[config.mk]
export PLATFORM = asap7
export DESIGN_NAME = dac_sample_pacer
export DESIGN_NICKNAME = d
export VERILOG_FILES = /design/src/rtl/dac_pacer_pkg.sv /design/src/rtl/dac_sample_fifo.sv /design/src/rtl/dac_sample_pacer.sv
export SDC_FILE = /design/constraint.sdc
export NUM_CORES = 1
export LEC_CHECK = 0
export BUFFER_PORTS_ARGS = -buffer_cell BUFx3_ASAP7_75t_R
export CAP_MARGIN = 20
export CORE_UTILIZATION = 37
export CORNER = BC
export DETAILED_ROUTE_END_ITERATION = 6
export PLACE_DENSITY = 0.66
export SLEW_MARGIN = 0
export SYNTH_ARGS = -nofsm -noshare
export SYNTH_HDL_FRONTEND = slang
export SYNTH_SLANG_ARGS = --single-unit
[constraint.sdc]
# times in ps, capacitances in fF
create_clock -name clk -period 294 [get_ports clk]
set_clock_uncertainty 15 [all_clocks]
set_input_delay 0 -clock clk [delete_from_list [all_inputs] [get_ports clk]]
set_output_delay 0 -clock clk [all_outputs]
set_load 10 [all_outputs]
[src/rtl/dac_pacer_pkg.sv]
// ----------------------------------------------------------------------------
// dac_pacer_pkg
// Shared types and constants for the DAC sample pacer.
//   pacer_state_e   : pacing state machine encoding (IDLE, RUN)
//   DAC_W           : DAC code width (16-bit straight binary)
//   DEF_MIN_GAP     : default minimum clk cycles between dv strobes
//   DEF_LDAC_DELAY  : default clk cycles from dv to ldac_n falling
// ----------------------------------------------------------------------------
package dac_pacer_pkg;

    typedef enum logic {
        IDLE = 1'b0,
        RUN  = 1'b1
    } pacer_state_e;

    localparam int DAC_W          = 16;
    localparam int DEF_MIN_GAP    = 320;
    localparam int DEF_LDAC_DELAY = 304;

endpackage

[src/rtl/dac_sample_fifo.sv]
// ----------------------------------------------------------------------------
// dac_sample_fifo
// Synchronous FIFO holding DAC codes between the producer and the pacer.
// Read data is the current head word; the consumer registers it on pop.
// Pushes when full and pops when empty are ignored.
// Ports:
//   clk    in           : clock
//   reset  in           : asynchronous active-high reset (empties the FIFO)
//   push   in           : write wdata
//   pop    in           : discard head word
//   wdata  in  [WIDTH]  : write data
//   rdata  out [WIDTH]  : head word
//   full   out          : level == DEPTH
//   empty  out          : level == 0
//   level  out [AW+1]   : current occupancy
// ----------------------------------------------------------------------------
module dac_sample_fifo #(
    parameter int DEPTH = 8,
    parameter int WIDTH = 16
) (
    input  logic                     clk,
    input  logic                     reset,
    input  logic                     push,
    input  logic                     pop,
    input  logic [WIDTH-1:0]         wdata,
    output logic [WIDTH-1:0]         rdata,
    output logic                     full,
    output logic                     empty,
    output logic [$clog2(DEPTH):0]   level
);

    localparam int AW = $clog2(DEPTH);
    localparam int LW = AW + 1;

    logic [WIDTH-1:0] mem [DEPTH];
    logic [AW-1:0]    wr_ptr_q;
    logic [AW-1:0]    rd_ptr_q;
    logic [LW-1:0]    level_q;
    logic             push_ok;
    logic             pop_ok;

    assign push_ok = push && !full;
    assign pop_ok  = pop && !empty;

    // Storage carries no reset so it can map onto RAM primitives.
    always_ff @(posedge clk) begin
        if (push_ok) begin
            mem[wr_ptr_q] <= wdata;
        end
    end

    // Pointers wrap naturally because DEPTH is a power of two.
    always_ff @(posedge clk or posedge reset) begin
        if (reset) begin
            wr_ptr_q <= '0;
            rd_ptr_q <= '0;
            level_q  <= '0;
        end else begin
            if (push_ok) begin
                wr_ptr_q <= wr_ptr_q + AW'(1);
            end
            if (pop_ok) begin
                rd_ptr_q <= rd_ptr_q + AW'(1);
            end
            case ({push_ok, pop_ok})
                2'b10:   level_q <= level_q + LW'(1);
                2'b01:   level_q <= level_q - LW'(1);
                default: level_q <= level_q;
            endcase
        end
    end

    assign rdata = mem[rd_ptr_q];
    assign full  = (level_q == LW'(DEPTH));
    assign empty = (level_q == '0);
    assign level = level_q;

endmodule

[src/rtl/dac_sample_pacer.sv]
// ----------------------------------------------------------------------------
// dac_sample_pacer
// Buffers 16-bit DAC codes and releases them as one-cycle dv strobes on a
// programmable sample grid for the ad5541_spi driver, then issues a 2-cycle
// active-low ldac_n pulse LDAC_DELAY cycles after each dv.
// Interval = max(period, MIN_GAP), latched at every tick.
//
// Optional build macro: DAC_PACER_RAMP_EN
//   Adds ramp_mode / ramp_step. With ramp_mode=1 ticks emit an internal
//   wrapping accumulator instead of FIFO data and never flag underrun.
//
// Ports:
//   clk          in           : system clock
//   reset        in           : asynchronous active-high reset
//   enable       in           : run/stop pacing
//   period       in [PERIOD_W]: requested sample interval (clk cycles)
//   s_valid      in           : producer sample valid
//   s_ready      out          : FIFO can accept (not full)
//   s_data       in [16]      : producer DAC code
//   dv           out          : one-cycle strobe to the driver
//   tx_data      out [16]     : code to the driver, held between strobes
//   ldac_n       out          : DAC load pulse, active low
//   fifo_level   out          : FIFO occupancy
//   underrun     out          : sticky, set when a tick finds the FIFO empty
//   underrun_clr in           : synchronous clear of underrun
//   ramp_mode    in           : (ramp build only) select ramp source
//   ramp_step    in [16]      : (ramp build only) ramp increment per tick
// ----------------------------------------------------------------------------
module dac_sample_pacer
    import dac_pacer_pkg::*;
#(
    parameter int FIFO_DEPTH = 8,
    parameter int PERIOD_W   = 16,
    parameter int MIN_GAP    = DEF_MIN_GAP,
    parameter int LDAC_DELAY = DEF_LDAC_DELAY
) (
    input  logic                          clk,
    input  logic                          reset,
    input  logic                          enable,
    input  logic [PERIOD_W-1:0]           period,
    input  logic                          s_valid,
    output logic                          s_ready,
    input  logic [DAC_W-1:0]              s_data,
    output logic                          dv,
    output logic [DAC_W-1:0]              tx_data,
    output logic                          ldac_n,
    output logic [$clog2(FIFO_DEPTH):0]   fifo_level,
    output logic                          underrun,
    input  logic                          underrun_clr
`ifdef DAC_PACER_RAMP_EN
    ,
    input  logic                          ramp_mode,
    input  logic [DAC_W-1:0]              ramp_step
`endif
);

    localparam int GAP_W = $clog2(MIN_GAP + 1);
    localparam int CNT_W = (PERIOD_W > GAP_W) ? PERIOD_W : GAP_W;
    localparam int DLY_W = $clog2(LDAC_DELAY + 1);

    pacer_state_e     state_q;
    logic [CNT_W-1:0] cnt_q;
    logic             dv_q;
    logic [DAC_W-1:0] tx_data_q;
    logic             ldac_n_q;
    logic             ldac_hold_q;
    logic [DLY_W-1:0] dly_q;
    logic             underrun_q;

    logic             fifo_full;
    logic             fifo_empty;
    logic [DAC_W-1:0] fifo_rdata;
    logic             push;
    logic             pop;
    logic             tick;
    logic             emit;
    logic             use_ramp;
    logic             ldac_busy;
    logic [CNT_W-1:0] period_ext;
    logic [CNT_W-1:0] interval;

    assign s_ready = !fifo_full;
    assign push    = s_valid && s_ready;

    dac_sample_fifo #(
        .DEPTH (FIFO_DEPTH),
        .WIDTH (DAC_W)
    ) u_fifo (
        .clk   (clk),
        .reset (reset),
        .push  (push),
        .pop   (pop),
        .wdata (s_data),
        .rdata (fifo_rdata),
        .full  (fifo_full),
        .empty (fifo_empty),
        .level (fifo_level)
    );

`ifdef DAC_PACER_RAMP_EN
    logic [DAC_W-1:0] ramp_acc_q;

    assign use_ramp = ramp_mode;

    always_ff @(posedge clk or posedge reset) begin
        if (reset) begin
            ramp_acc_q <= '0;
        end else if (emit && use_ramp) begin
            ramp_acc_q <= ramp_acc_q + ramp_step;
        end
    end
`else
    assign use_ramp = 1'b0;
`endif

    // period = 0 and anything below MIN_GAP both clamp to MIN_GAP.
    assign period_ext = CNT_W'(period);
    assign interval   = (period_ext < CNT_W'(MIN_GAP)) ? CNT_W'(MIN_GAP) : period_ext;

    // A tick fires when the countdown reaches zero; the grid keeps running
    // through empty ticks so later samples stay phase-aligned.
    assign tick      = (state_q == RUN) && enable && (cnt_q == '0);
    assign emit      = tick && (use_ramp || !fifo_empty);
    assign pop       = tick && !use_ramp && !fifo_empty;
    assign ldac_busy = (dly_q != '0) || !ldac_n_q;

    always_ff @(posedge clk or posedge reset) begin
        if (reset) begin
            state_q     <= IDLE;
            cnt_q       <= '0;
            dv_q        <= 1'b0;
            tx_data_q   <= '0;
            ldac_n_q    <= 1'b1;
            ldac_hold_q <= 1'b0;
            dly_q       <= '0;
            underrun_q  <= 1'b0;
        end else begin
            dv_q <= emit;
`ifdef DAC_PACER_RAMP_EN
            if (emit) begin
                tx_data_q <= use_ramp ? ramp_acc_q : fifo_rdata;
            end
`else
            if (emit) begin
                tx_data_q <= fifo_rdata;
            end
`endif

            // Set has priority over a coincident clear.
            if (tick && !use_ramp && fifo_empty) begin
                underrun_q <= 1'b1;
            end else if (underrun_clr) begin
                underrun_q <= 1'b0;
            end

            case (state_q)
                IDLE: begin
                    // Counter at zero makes the very next RUN cycle a tick.
                    if (enable && (use_ramp || !fifo_empty)) begin
                        state_q <= RUN;
                        cnt_q   <= '0;
                    end
                end
                RUN: begin
                    if (enable) begin
                        if (cnt_q == '0) begin
                            cnt_q <= interval - CNT_W'(1);
                        end else begin
                            cnt_q <= cnt_q - CNT_W'(1);
                        end
                    end else if (!ldac_busy) begin
                        // Stop only after the outstanding load pulse is done.
                        state_q <= IDLE;
                    end
                end
                default: state_q <= IDLE;
            endcase

            // LDAC delay: falls when the countdown leaves 1, stays low two
            // cycles. LDAC_DELAY < MIN_GAP - 2 keeps pulses from overlapping.
            if (emit) begin
                dly_q <= DLY_W'(LDAC_DELAY);
            end else if (dly_q != '0) begin
                dly_q <= dly_q - DLY_W'(1);
            end

            if (dly_q == DLY_W'(1)) begin
                ldac_n_q    <= 1'b0;
                ldac_hold_q <= 1'b1;
            end else if (!ldac_n_q) begin
                if (ldac_hold_q) begin
                    ldac_hold_q <= 1'b0;
                end else begin
                    ldac_n_q <= 1'b1;
                end
            end
        end
    end

    assign dv       = dv_q;
    assign tx_data  = tx_data_q;
    assign ldac_n   = ldac_n_q;
    assign underrun = underrun_q;

endmodule

==> results of run 1 <==
-- final timing paths --
kind | from | end | slack (ps) | depth (start not counted)
min in group asynchronous | reset | ldac_n | 11 | 10
worst max register to register | cnt_q[0] | cnt_q[15] | 3 | 9
worst min register to register | ldac_n | ldac_hold_q | 21 | 1
worst min-delay path | underrun_clr | underrun | 5 | 9
max in group asynchronous | reset | cnt_q[0] | 151 | 11
worst max-delay path | cnt_q[0] | cnt_q[15] | 3 | 9
-- registers in the layout, summed over array words and instances, names as in the netlist --
signal / flops
tx_data: 16
state_q: 1
u_fifo.rd_ptr_q: 3
u_fifo.level: 4
cnt_q: 16
underrun: 1
u_fifo.mem: 128
dly_q: 9
ldac_n: 1
u_fifo.wr_ptr_q: 3
dv: 1
ldac_hold_q: 1
-- kinds of logic after synthesis --
kind of cell,share of synthesized area [%]
simple gates,22.5
flops,44.4
other cells,0.0332
buf+inv,7.56
compound gates,23.5
xor+xnor,1.85
fa+ha+maj,0.155
-- power breakdown --
group | internal, uW | switching (uW)
Sequential | 1720 | 365
Clock | 417 | 426
Combinational | 1320 | 1150
-- placed cells by master, fill, tap and decap left out, types with 12 or more instances in the layout --
cell / count
AND3x1: 23
AO21x1: 166
BUFx3: 81
XNOR2x2: 12
BUFx2: 228
OA21x2: 44
TIEHIx1: 56
NOR2x1: 119
DFFASRHQNx1: 56
DFFHQNx1: 128
INVx1: 118
OR3x1: 43
OA211x2: 69
BUFx10: 16
NAND2x1: 81
-- final cells by class --
type                            count  area (sq um)
Fill cell                        1759           186
Clock inverter                     12          2.60
Clock buffer                       20          3.95
Tap cell                          138          4.02
Inverter                          120          5.28
Sequential cell                   184          58.6
Multi-Input combinational cell    652          63.3
Timing Repair Buffer              317          24.9
Tie cell                           56          2.45
-- routing by layer --
metal / vias up / track usage (%)
M6: 0 / 0
M3: 540 / 16.8
M7: - / 0
M2: 5526 / 18.8
M1: 4026 / -
M5: 0 / 2.19
M4: 73 / 1.84
-- metrics by stage --
| stage | cells | power (uW) | setup TNS [ps] |
|---|---|---|---|
| 2_1_floorplan | 1073 | 4130 | -6.15 |
| 3_3_place_gp | 1234 | 4370 | 0 |
| 3_5_place_dp | 1234 | 4390 | 0 |
| 4_1_cts | 1492 | 5390 | 0 |
| 5_1_grt | 1499 | 5560 | -0.197 |
| 6_report | 1499 | 5400 | 0 |
-- worst min-delay path, stage by stage --
cell	delay, ps
BUFx2	10
BUFx2	11
BUFx2	12
BUFx3	11
BUFx2	12
INVx1	4
BUFx2	12
AO32x1	12
BUFx2	12
-- what timing repair did --
| item | CTS | global route |
|---|---|---|
| hold endpoints to repair | 209 | 7 |
| setup buffers | 0 | 5 |
| endpoints found under the setup margin | 0 | 2 |
| resized for setup | 0 | 0 |
| hold buffers | 226 | 2 |
==> results list, run 1 <==
- The flow ran to the end, and the final reports show no timing, DRC or antenna violations.
* Worst Path Arrival: 336 ps
* Residual overflow from global routing: 0
- Sequential cells were found to cover 44.4% of the synthesized design area.
- Clock latency on the worst-skew pair, taken at its later pin, is 67 ps.
- The signal on the critical path passes through BUFx3 > NAND2x2 > OR3x2 > OR5x1 > AO21x2 > OR3x2 > OR4x1 > OA211x2 > BUFx2.
* Maximum number of pins on one net before global-route repair: 56
- Top layer reached by signal wires: M5
* Leakage: 0.0957 uW
* Category of the critical setup timing path: reg2reg
- Net count, final: 1386
- Width of the die: 20.9 microns
* Vias per cell: 6.78
- Cells fill 47.0% of the core in the end.
* Floorplan row count: 69
- Effective utilization at floorplan: 37.6%
- Delay of the slowest cell on the worst path: 52 ps
* Via count of the first global-routing pass: 9146
- Worst min-delay path class: in2reg
- Number of pins with negative max-slew slack in the final report: 0
* Die Outline Area: 436 sq um
- Number of top-level pins: 61
- Setup violations remaining at the end of the flow were counted as 0.
- 0 antenna diodes ended up in the layout.
- Max Root-Sink Buffers: 2
- Ratio of cells with drive above 1 in the final layout: 37.5%
- Die H: 20.9 microns
* Most instantiated flip-flop cell in the synthesis netlist: DFFHQNx1
- Synthesis warning total: 1
- Sum of M4 wire segment lengths after detailed routing: 243 microns
- The number of clock buffers added by TritonCTS is 17.
- At the end of routability-driven placement, the weighted congestion stood at 0.575.
- The detail route stage leaves a number of antenna-violating nets equal to 0.
- Total number of H-tree levels: 4
* Area fraction of the dominant cell type after synthesis: 28.3%
- After routing the design area is 165 sq um.
- Sorting the synthesized cells by area gives the leading types as DFFHQNx1 28%, DFFASRHQNx1 16%, AO21x1 11%, NOR2x1 7.9%, OA211x2 6.1%.
- The core region is 351 sq um.
- TritonCTS built the clock tree.
* Most used standard cells in the synthesized netlist: 166 x AO21x1, 128 x DFFHQNx1, 120 x INVx1
- IR drop worst, VDD: 0.00945 V
- Max frequency: 3.43 GHz
- Most common cell in the synthesized netlist: AO21x1
* Number of buffer and inverter stages on the critical path: 2
* Area grow syn2layout: 25.1%
* Cell accounting for the most synthesized area: DFFHQNx1
- M2 Wirelength: 1160 microns
- In this run, the number of DRC markers left after iteration 0 of detailed routing was 221.
* Top fanout value on the critical path: 7
- The clock period could shrink to 291 ps.
- Slew at the pin closest to its max-slew limit: 181 ps
- Number of sinks driven by the clock tree: 184
- After clock tree synthesis, the clock-pin slew on the worst setup and hold paths is 14 ps.
- The first global-routing pass estimated 4540 microns of wire.
- Post-DP Area: 141 sq um
* Final Cycle Share: 99.1%
- The worst setup path is launched from a register.
- Hold slack final: 4.53 ps
* Slowest-stage cell, CP: DFFASRHQNx1
- Measured against its own limit, the worst slew margin works out to 43.3%.
* Final worst setup slack: 2.76 ps
- Before CTS, the worst setup slack after placement is 23.8 ps.
* Routed len/inst: 1.93 microns
* Data required time of the worst path: 339 ps
* Routed via count: 10200
- Summing every instance area after synthesis gives 132 sq um.
- Power spread over the standard cell area amounts to 32700 nW/um^2.
* Number of library cell types mapped by synthesis: 41
* Final count of hold timing violations: 0
- Clock tree synthesis selected as its root buffer the cell BUFx4.
* Crit-path leading delay family: simple AND/OR/NAND/NOR gates
- After detailed routing, the number of remaining DRC violations is 0.
- Final wirelength: 2890 microns
- Buffers added on ports: 60
- Router iterations before antenna repair: 4
* M3 WL: 1410 microns
- Counting flops with an async set or reset pin after synthesis yields a share of 30.4%.
- Max-cap violations in this run came to 0.
* Sort of element at the end of the critical path: register
* Detailed placer's ending HPWL: 1760 microns
* Number of synthesized register bits: 184
- Most prevalent standard cell on the critical path: OR3x2
- In this run the mean area of a mapped cell was 0.130 sq um.
- For this run, the total global-route usage over all layers was measured as 8.16%.
* Instance count of the mapped netlist: 1018
(Power assumes the default switching activity.)
==> inputs of run 2 (changes only) <==
Settings changed: CORE_MARGIN set to 1, SETUP_SLACK_MARGIN set to 30.0.
==> run 2 against run 1 <==
  * Critical path type unchanged
  * Largest cell class unchanged
  * Register-to-register slack improved by 29 ps
  * Core utilization rose by 0.27 points
  * Die area did not move
  * Power rose by 1.2%
  * Worst hold slack got worse by 4.0 ps
  * Cell count fell by 0.73%
  * Critical path depth fell by 1
  * Sequential power barely moved
  * Clock-buffer cell count fell by 1
  * Critical endpoint is now u_fifo.level[3]
  * Clock power rose by 6.8%
  * First-iteration DRC count fell by 19%
  * Fmax rose by 11%
==> results list, run 2 (synthesis results as in run 1) <==
- Outcome: complete, no violations
* Placeable Area: 351 sq um
- Data arrives at the worst endpoint at 297 ps.
- Detailed placer's ending HPWL: 1720 microns
- Die H: 20.9 microns
* Leakage: 0.0969 uW
* Minimum clock period after layout: 262 ps
- Across all layers, the routed design uses 10000 vias.
- Final wirelength: 2800 microns
- Number of antenna-violating nets in the routed design: 0
- Master cell of the clock root buffer: BUFx4
* Via count of the first global-routing pass: 9068
* CTS Buf Count: 17
- Based on the critical path, the design can be clocked at up to 3.81 GHz.
* Number of design-rule violations left by the first detailed-router iteration: 180
- Leaving out fill and tap cells, the most frequent cell in the layout is BUFx2.
- STA classifies the critical path startpoint as a register.
* Top fanout value on the critical path: 29
- Post-route cell area: 166 sq um
- More flip-flops sit in one register than any other, and that register is u_fifo.mem.
- Global routing used 7.90% of the available tracks across all layers.
- For this design the top-level I/O count stands at 61.
- Max Root-Sink Buffers: 2
- In the routed design, unresolved DRC markers number 0.
* Net count, final: 1375
- For the pin with the worst max-slew slack, the measured transition is 113 ps.
* Category of the critical setup timing path: reg2reg
- Data required time of the worst path: 329 ps
- Once layout is complete, the utilization of the core stands at 47.3%.
- Final Cycle Share: 89.2%
- STA classifies the critical path endpoint as a register.
- Counting every sink on the clock net gives 184.
* Dpl cells: 1229
- Cell area power density: 32900 nW/um^2
- Effective utilization at floorplan: 37.6%
* Floorplan row count: 69
- The layout has 1699 filler cells.
- The number of hold violations in the final report is 0.
- Traced cell by cell, the critical path runs through AND4x1 > NAND2x1 > OR5x1 > BUFx6f > INVx1 > OR5x1 > OA21x2 > XNOR2x2.
- In this run the horizontal extent of the chip is 20.9 microns.
* Largest register FFs: 128
* Post-DP Area: 141 sq um
- Maximum number of pins on one net before global-route repair: 71
* Routed len/inst: 1.88 microns
- Net switching is 35.6% of the power.
- Headroom to the max-slew limit: 64.6%
- Delay of the slowest cell on the worst path: 51 ps
* Post-route non-filler standard cell count: 1488
- Of the total power, combinational logic draws 45.5%.
- Share of power burned in registers: 38.0%
- The H-tree generated during clock tree synthesis spans 4 levels.
- Hold slack final: 0.480 ps
* TritonCTS clock tree: done
* Buffers added on ports: 60
- Area grow syn2layout: 25.8%
* Cell internal pwr: 3510 uW
- Clock slew at the register clock pins of the worst setup and hold paths: 18 ps
- The total count of max-transition violations in the final report is 0.
* Most prevalent standard cell on the critical path: OR5x1
- Leaving out fill and tap cells, the most frequent cells in the layout are 212 x BUFx2, 166 x AO21x1, 128 x DFFHQNx1, 119 x NOR2x1, 118 x INVx1.
* Maximum Capacitance Violations: 0
* Router iterations before antenna repair: 4
- Worst min-delay path class: in2reg
- Setup violations remaining at the end of the flow were counted as 0.
- The congestion estimate from routability-driven global placement came to 0.568.
- Setup repair after global routing could not meet its margin everywhere.
- Residual overflow from global routing: 0
- Wire length of the first global-routing pass: 4450 microns
* Final antenna diode count: 0
* Die Outline Area: 436 sq um
* Vias per cell: 6.75
- VDD sags by at most 0.00963 V.
- Per report_power, the clock group accounts for 16.5% of the total.
- Ratio of cells with drive above 1 in the final layout: 37.3%
- Clock Latency Late Sink: 68 ps
- On the critical path, the stage with the largest delay is an instance of DFFASRHQNx1.
- Reported net switching power: 1940 uW
==> run 2: changes by cell type in the layout (fill, tap and decap cells not counted), sizes merged <==
cell,before,now
CKINVDC,6,8
BUF,337,325
INV,126,125
==> run 2: cell type report <==
class	instances	area [sq um]	area share, %
timing repair buffer	306	24.6	14.8
sequential	184	58.6	35.3
inverter	120	5.28	3.18
multi-input combinational	652	63.7	38.4
clock inverter	13	3.22	1.94
tie	56	2.45	1.48
tap	138	4.02	2.42
clock buffer	19	4.24	2.56
==> run 2: path summary, 6_finish.rpt <==
path | from | endpoint | slack [ps] | cells past startpoint
max in group asynchronous | reset | ldac_n | 184 | 10
worst max register to register | cnt_q[9] | u_fifo.level[3] | 32 | 8
min in group asynchronous | reset | u_fifo.level[3] | 13 | 9
worst max-delay path | cnt_q[9] | u_fifo.level[3] | 32 | 8
worst min register to register | ldac_hold_q | ldac_hold_q | 23 | 1
worst min-delay path | s_data[10] | u_fifo.mem[2][10] | 0.5 | 7
==> run 2: power groups by stage <==
stage	logic, uW	clock network, uW	registers, uW
2_1_floorplan	2060	0	2080
3_5_place_dp	2270	0	2110
6_report	2480	900	2080
4_1_cts	2430	909	2080
5_1_grt	2590	938	2100
3_3_place_gp	2260	0	2110
==> run 2: critical path, delay by kind of cell, from the launching register on <==
family          cells  cell delay (ps)
simple gates        4              101
flops               1               51
buf+inv             2               39
xor+xnor            1               20
compound gates      1               16
==> run 2: repair_timing <==
| action | 4_1_cts | 5_1_grt |
|---|---|---|
| endpoints found under the setup margin | 29 | 27 |
| endpoints found under the hold margin | 208 | 1 |
| hold buffers | 211 | 1 |
| setup buffers | 4 | 11 |
| cloned | 0 | 0 |
| pin swaps | 0 | 10 |
| resized for setup | 1 | 6 |
==> run 2: per-layer routing <==
| metal | share of wire [%] | routed length [microns] | track usage (%) | up-vias |
|---|---|---|---|---|
| M7 | 0 | 0 | 0 | - |
| M6 | 0 | 0 | 0 | 0 |
| M5 | 2.1 | 59 | 1.76 | 0 |
| M4 | 7.6 | 213 | 1.86 | 57 |
| M3 | 49 | 1390 | 16.3 | 484 |
| M2 | 41 | 1140 | 18.4 | 5499 |
| M1 | - | - | - | 4004 |
==> run 2: per-stage QoR <==
stage	total power, uW	TNS (ps)	setup WS, ps
after floorplan	4140	-6.15	-6.15
after global placement	4370	0	26.4
after detailed placement	4390	0	22.1
after CTS	5420	0	29.5
after global routing	5630	0	28.6
final	5460	0	31.7
==> inputs of run 3 (changes only) <==
Settings changed: REMOVE_ABC_BUFFERS set to 1.
==> run 3 against run 2 <==
  * Core utilization shrank 0.45 points
  * Non-clock buffer count decreased by 4
  * Flip-flop and latch count is the same
  * Cell area shrank 0.96%
  * Power fell by 0.88%
  * First-iteration DRC count rose by 27%
  * Combinational power about the same
  * Routed wire length is 0.18% higher
  * Cell count decreased by 0.27%
  * Worst hold slack gained 1.1 ps
  * Die area unchanged
  * Clock power decreased by 0.6%
  * Highest routed layer unchanged
==> results list, run 3 (synthesis results as in run 1) <==
- Number of top-level pins: 61
* Buffers added on ports: 60
- Measured along the y axis, the die boundary spans 20.9 microns.
- Max frequency: 3.80 GHz
- The detailed router placed 10000 vias in this run.
* Placeable Area: 351 sq um
- Once detailed placement completed, the half-perimeter wirelength came to 1660 microns.
* Cell area power density: 32900 nW/um^2
* Area grow syn2layout: 24.6%
- Setup repair after global routing could not meet its margin everywhere.
- Via count of the first global-routing pass: 9187
- Number of antenna-violating nets in the routed design: 0
- Final Cycle Share: 89.4%
- Outcome: complete, no violations
- The final layout contains 1371 nets.
* Worst Path Arrival: 297 ps
- Category of the critical setup timing path: reg2reg
- Across the run, the number of max-cap violations was 0.
- Overall power consumption after layout is estimated at 5410 uW.
- In this run the core area contains 69 standard-cell rows.
- The worst setup path is captured at a register.
* Post-DP Area: 142 sq um
- Total global-route track usage: 7.93%
* Leakage: 0.0957 uW
- Ratio of cells with drive above 1 in the final layout: 36.9%
* CTS Buf Count: 17
- The register with the most flip-flops in the layout has 128 of them.
- Routed len/inst: 1.89 microns
- The first global-routing pass estimated 4480 microns of wire.
- VDD sags by at most 0.00952 V.
- Most common cell after layout, fill and taps aside: BUFx2
- The filler cells instantiated in the layout total 1709.
- Once the floorplan was initialized, standard cells occupied 37.6% of the core.
* Top register by number of flip-flops: u_fifo.mem
* Top library cells by usage in the layout, fill and taps aside: 206 x BUFx2, 166 x AO21x1, 128 x DFFHQNx1, 119 x INVx1, 119 x NOR2x1
- DRC errors left: 0
* Residual overflow from global routing: 0
- In this run the worst hold path is classified as in2async.
- Clock slew at the register clock pins of the worst setup and hold paths: 14 ps
- Max Root-Sink Buffers: 2
- Entering global routing, the biggest net connects 83 pins.
- The total count of max-transition violations in the final report was 0.
- Clock tree synthesis selected as its root buffer the cell BUFx4.
- In this run the register-to-register setup slack is 31 ps.
* TritonCTS clock tree: done
- Final estimated routing congestion in global placement: 0.555
- The number of hold violations in the final report came to 0.
- The clock drives 184 sinks.
- Width of the die: 20.9 microns
- Using the TritonRoute via totals, the vias-per-cell ratio works out to 6.76.
- Startpoint class of the critical path: register
* Post-route cell area: 164 sq um
- In this run the worst path has a maximum fanout of 82.
- Total number of H-tree levels: 4
* Setup TNS after final layout: 0 ps
* Headroom to the max-slew limit: 39.2%
* Router iterations before antenna repair: 4
- The worst register-to-register path begins at u_fifo.rd_ptr_q[0].
- Final wirelength: 2810 microns
* Number of design-rule violations left by the first detailed-router iteration: 228
- Setup violations remaining at the end of the flow were counted as 0.
* Minimum clock period after layout: 263 ps
- The repair_antennas step left the layout with diodes totalling 0.
* R2R Path End: tx_data[0]
* Die Outline Area: 436 sq um
- Data on the critical path is required at its endpoint by 329 ps.
- The number of cells on the worst reg-to-reg path is 6.
- Slew at the pin closest to its max-slew limit: 194 ps
* Clock Latency Late Sink: 64 ps
==> run 3: cell count changes in the layout (fill, tap and decap cells not counted), sizes merged <==
cell     previous run  this run
CKINVDC             8         5
INV               125       127
BUF               325       322
==> run 3: worst max-delay path by stage <==
stage | startpoint | to | slack, ps | cells past startpoint
finish | u_fifo.rd_ptr_q[0] | tx_data[0] | 31 | 6
global route | cnt_q[1] | cnt_q[15] | 27 | 7
CTS | cnt_q[1] | cnt_q[12] | 30 | 7
detailed placement | cnt_q[9] | cnt_q[9] | 27 | 7
global placement | cnt_q[1] | cnt_q[12] | 29 | 7
floorplan | u_fifo.rd_ptr_q[0] | tx_data[0] | -160 | 4
==> run 3: final cells by class <==
cell class / instances / area (sq um) / share of cell area [%]
Clock inverter: 12 / 2.41 / 1.46
Clock buffer: 20 / 4.48 / 2.72
Inverter: 120 / 5.26 / 3.20
Sequential cell: 184 / 58.6 / 35.6
Tie cell: 56 / 2.45 / 1.49
Timing Repair Buffer: 302 / 23.7 / 14.4
Multi-Input combinational cell: 652 / 63.5 / 38.7
Tap cell: 138 / 4.02 / 2.45
==> run 3: what timing repair did <==
| action | CTS | global route |
|---|---|---|
| hold buffers | 203 | 3 |
| setup endpoints to repair | 12 | 13 |
| setup buffers | 1 | 7 |
| pin swaps | 0 | 7 |
| resized for setup | 1 | 5 |
| endpoints found under the hold margin | 209 | 7 |
==> run 3: layer usage <==
| layer | GRT usage, % | wire [microns] |
|---|---|---|
| M2 | 19.2 | 1150 |
| M3 | 15.9 | 1350 |
| M6 | 0 | 0 |
| M5 | 1.65 | 48 |
| M4 | 1.76 | 262 |
| M7 | 0 | 0 |
==> run 3: power breakdown <==
| group | total, uW | switching (uW) | internal [uW] |
|---|---|---|---|
| clock | 895 | 422 | 473 |
| sequential | 2070 | 348 | 1720 |
| combinational | 2450 | 1140 | 1310 |
==> run 3: through the flow <==
step                instances  hold WS, ps  setup slack (ps)  util [%]
floorplan                1012        -11.4              -160         -
global placement         1238         1.36              29.1      40.3
detailed placement       1238         1.96              26.6      40.3
CTS                      1474        0.154              30.2      46.5
global route             1484        0.900              27.1      46.8
finish                   1484         1.61              31.2      46.8
==> run 3: worst max-delay path: stages, from the launching register on <==
cell and delay (ps):
DFFASRHQNx1 49, BUFx6f 26, NAND2x1 33, OA211x2 24, OR3x1 13, AO21x1 15
OA21x2 16
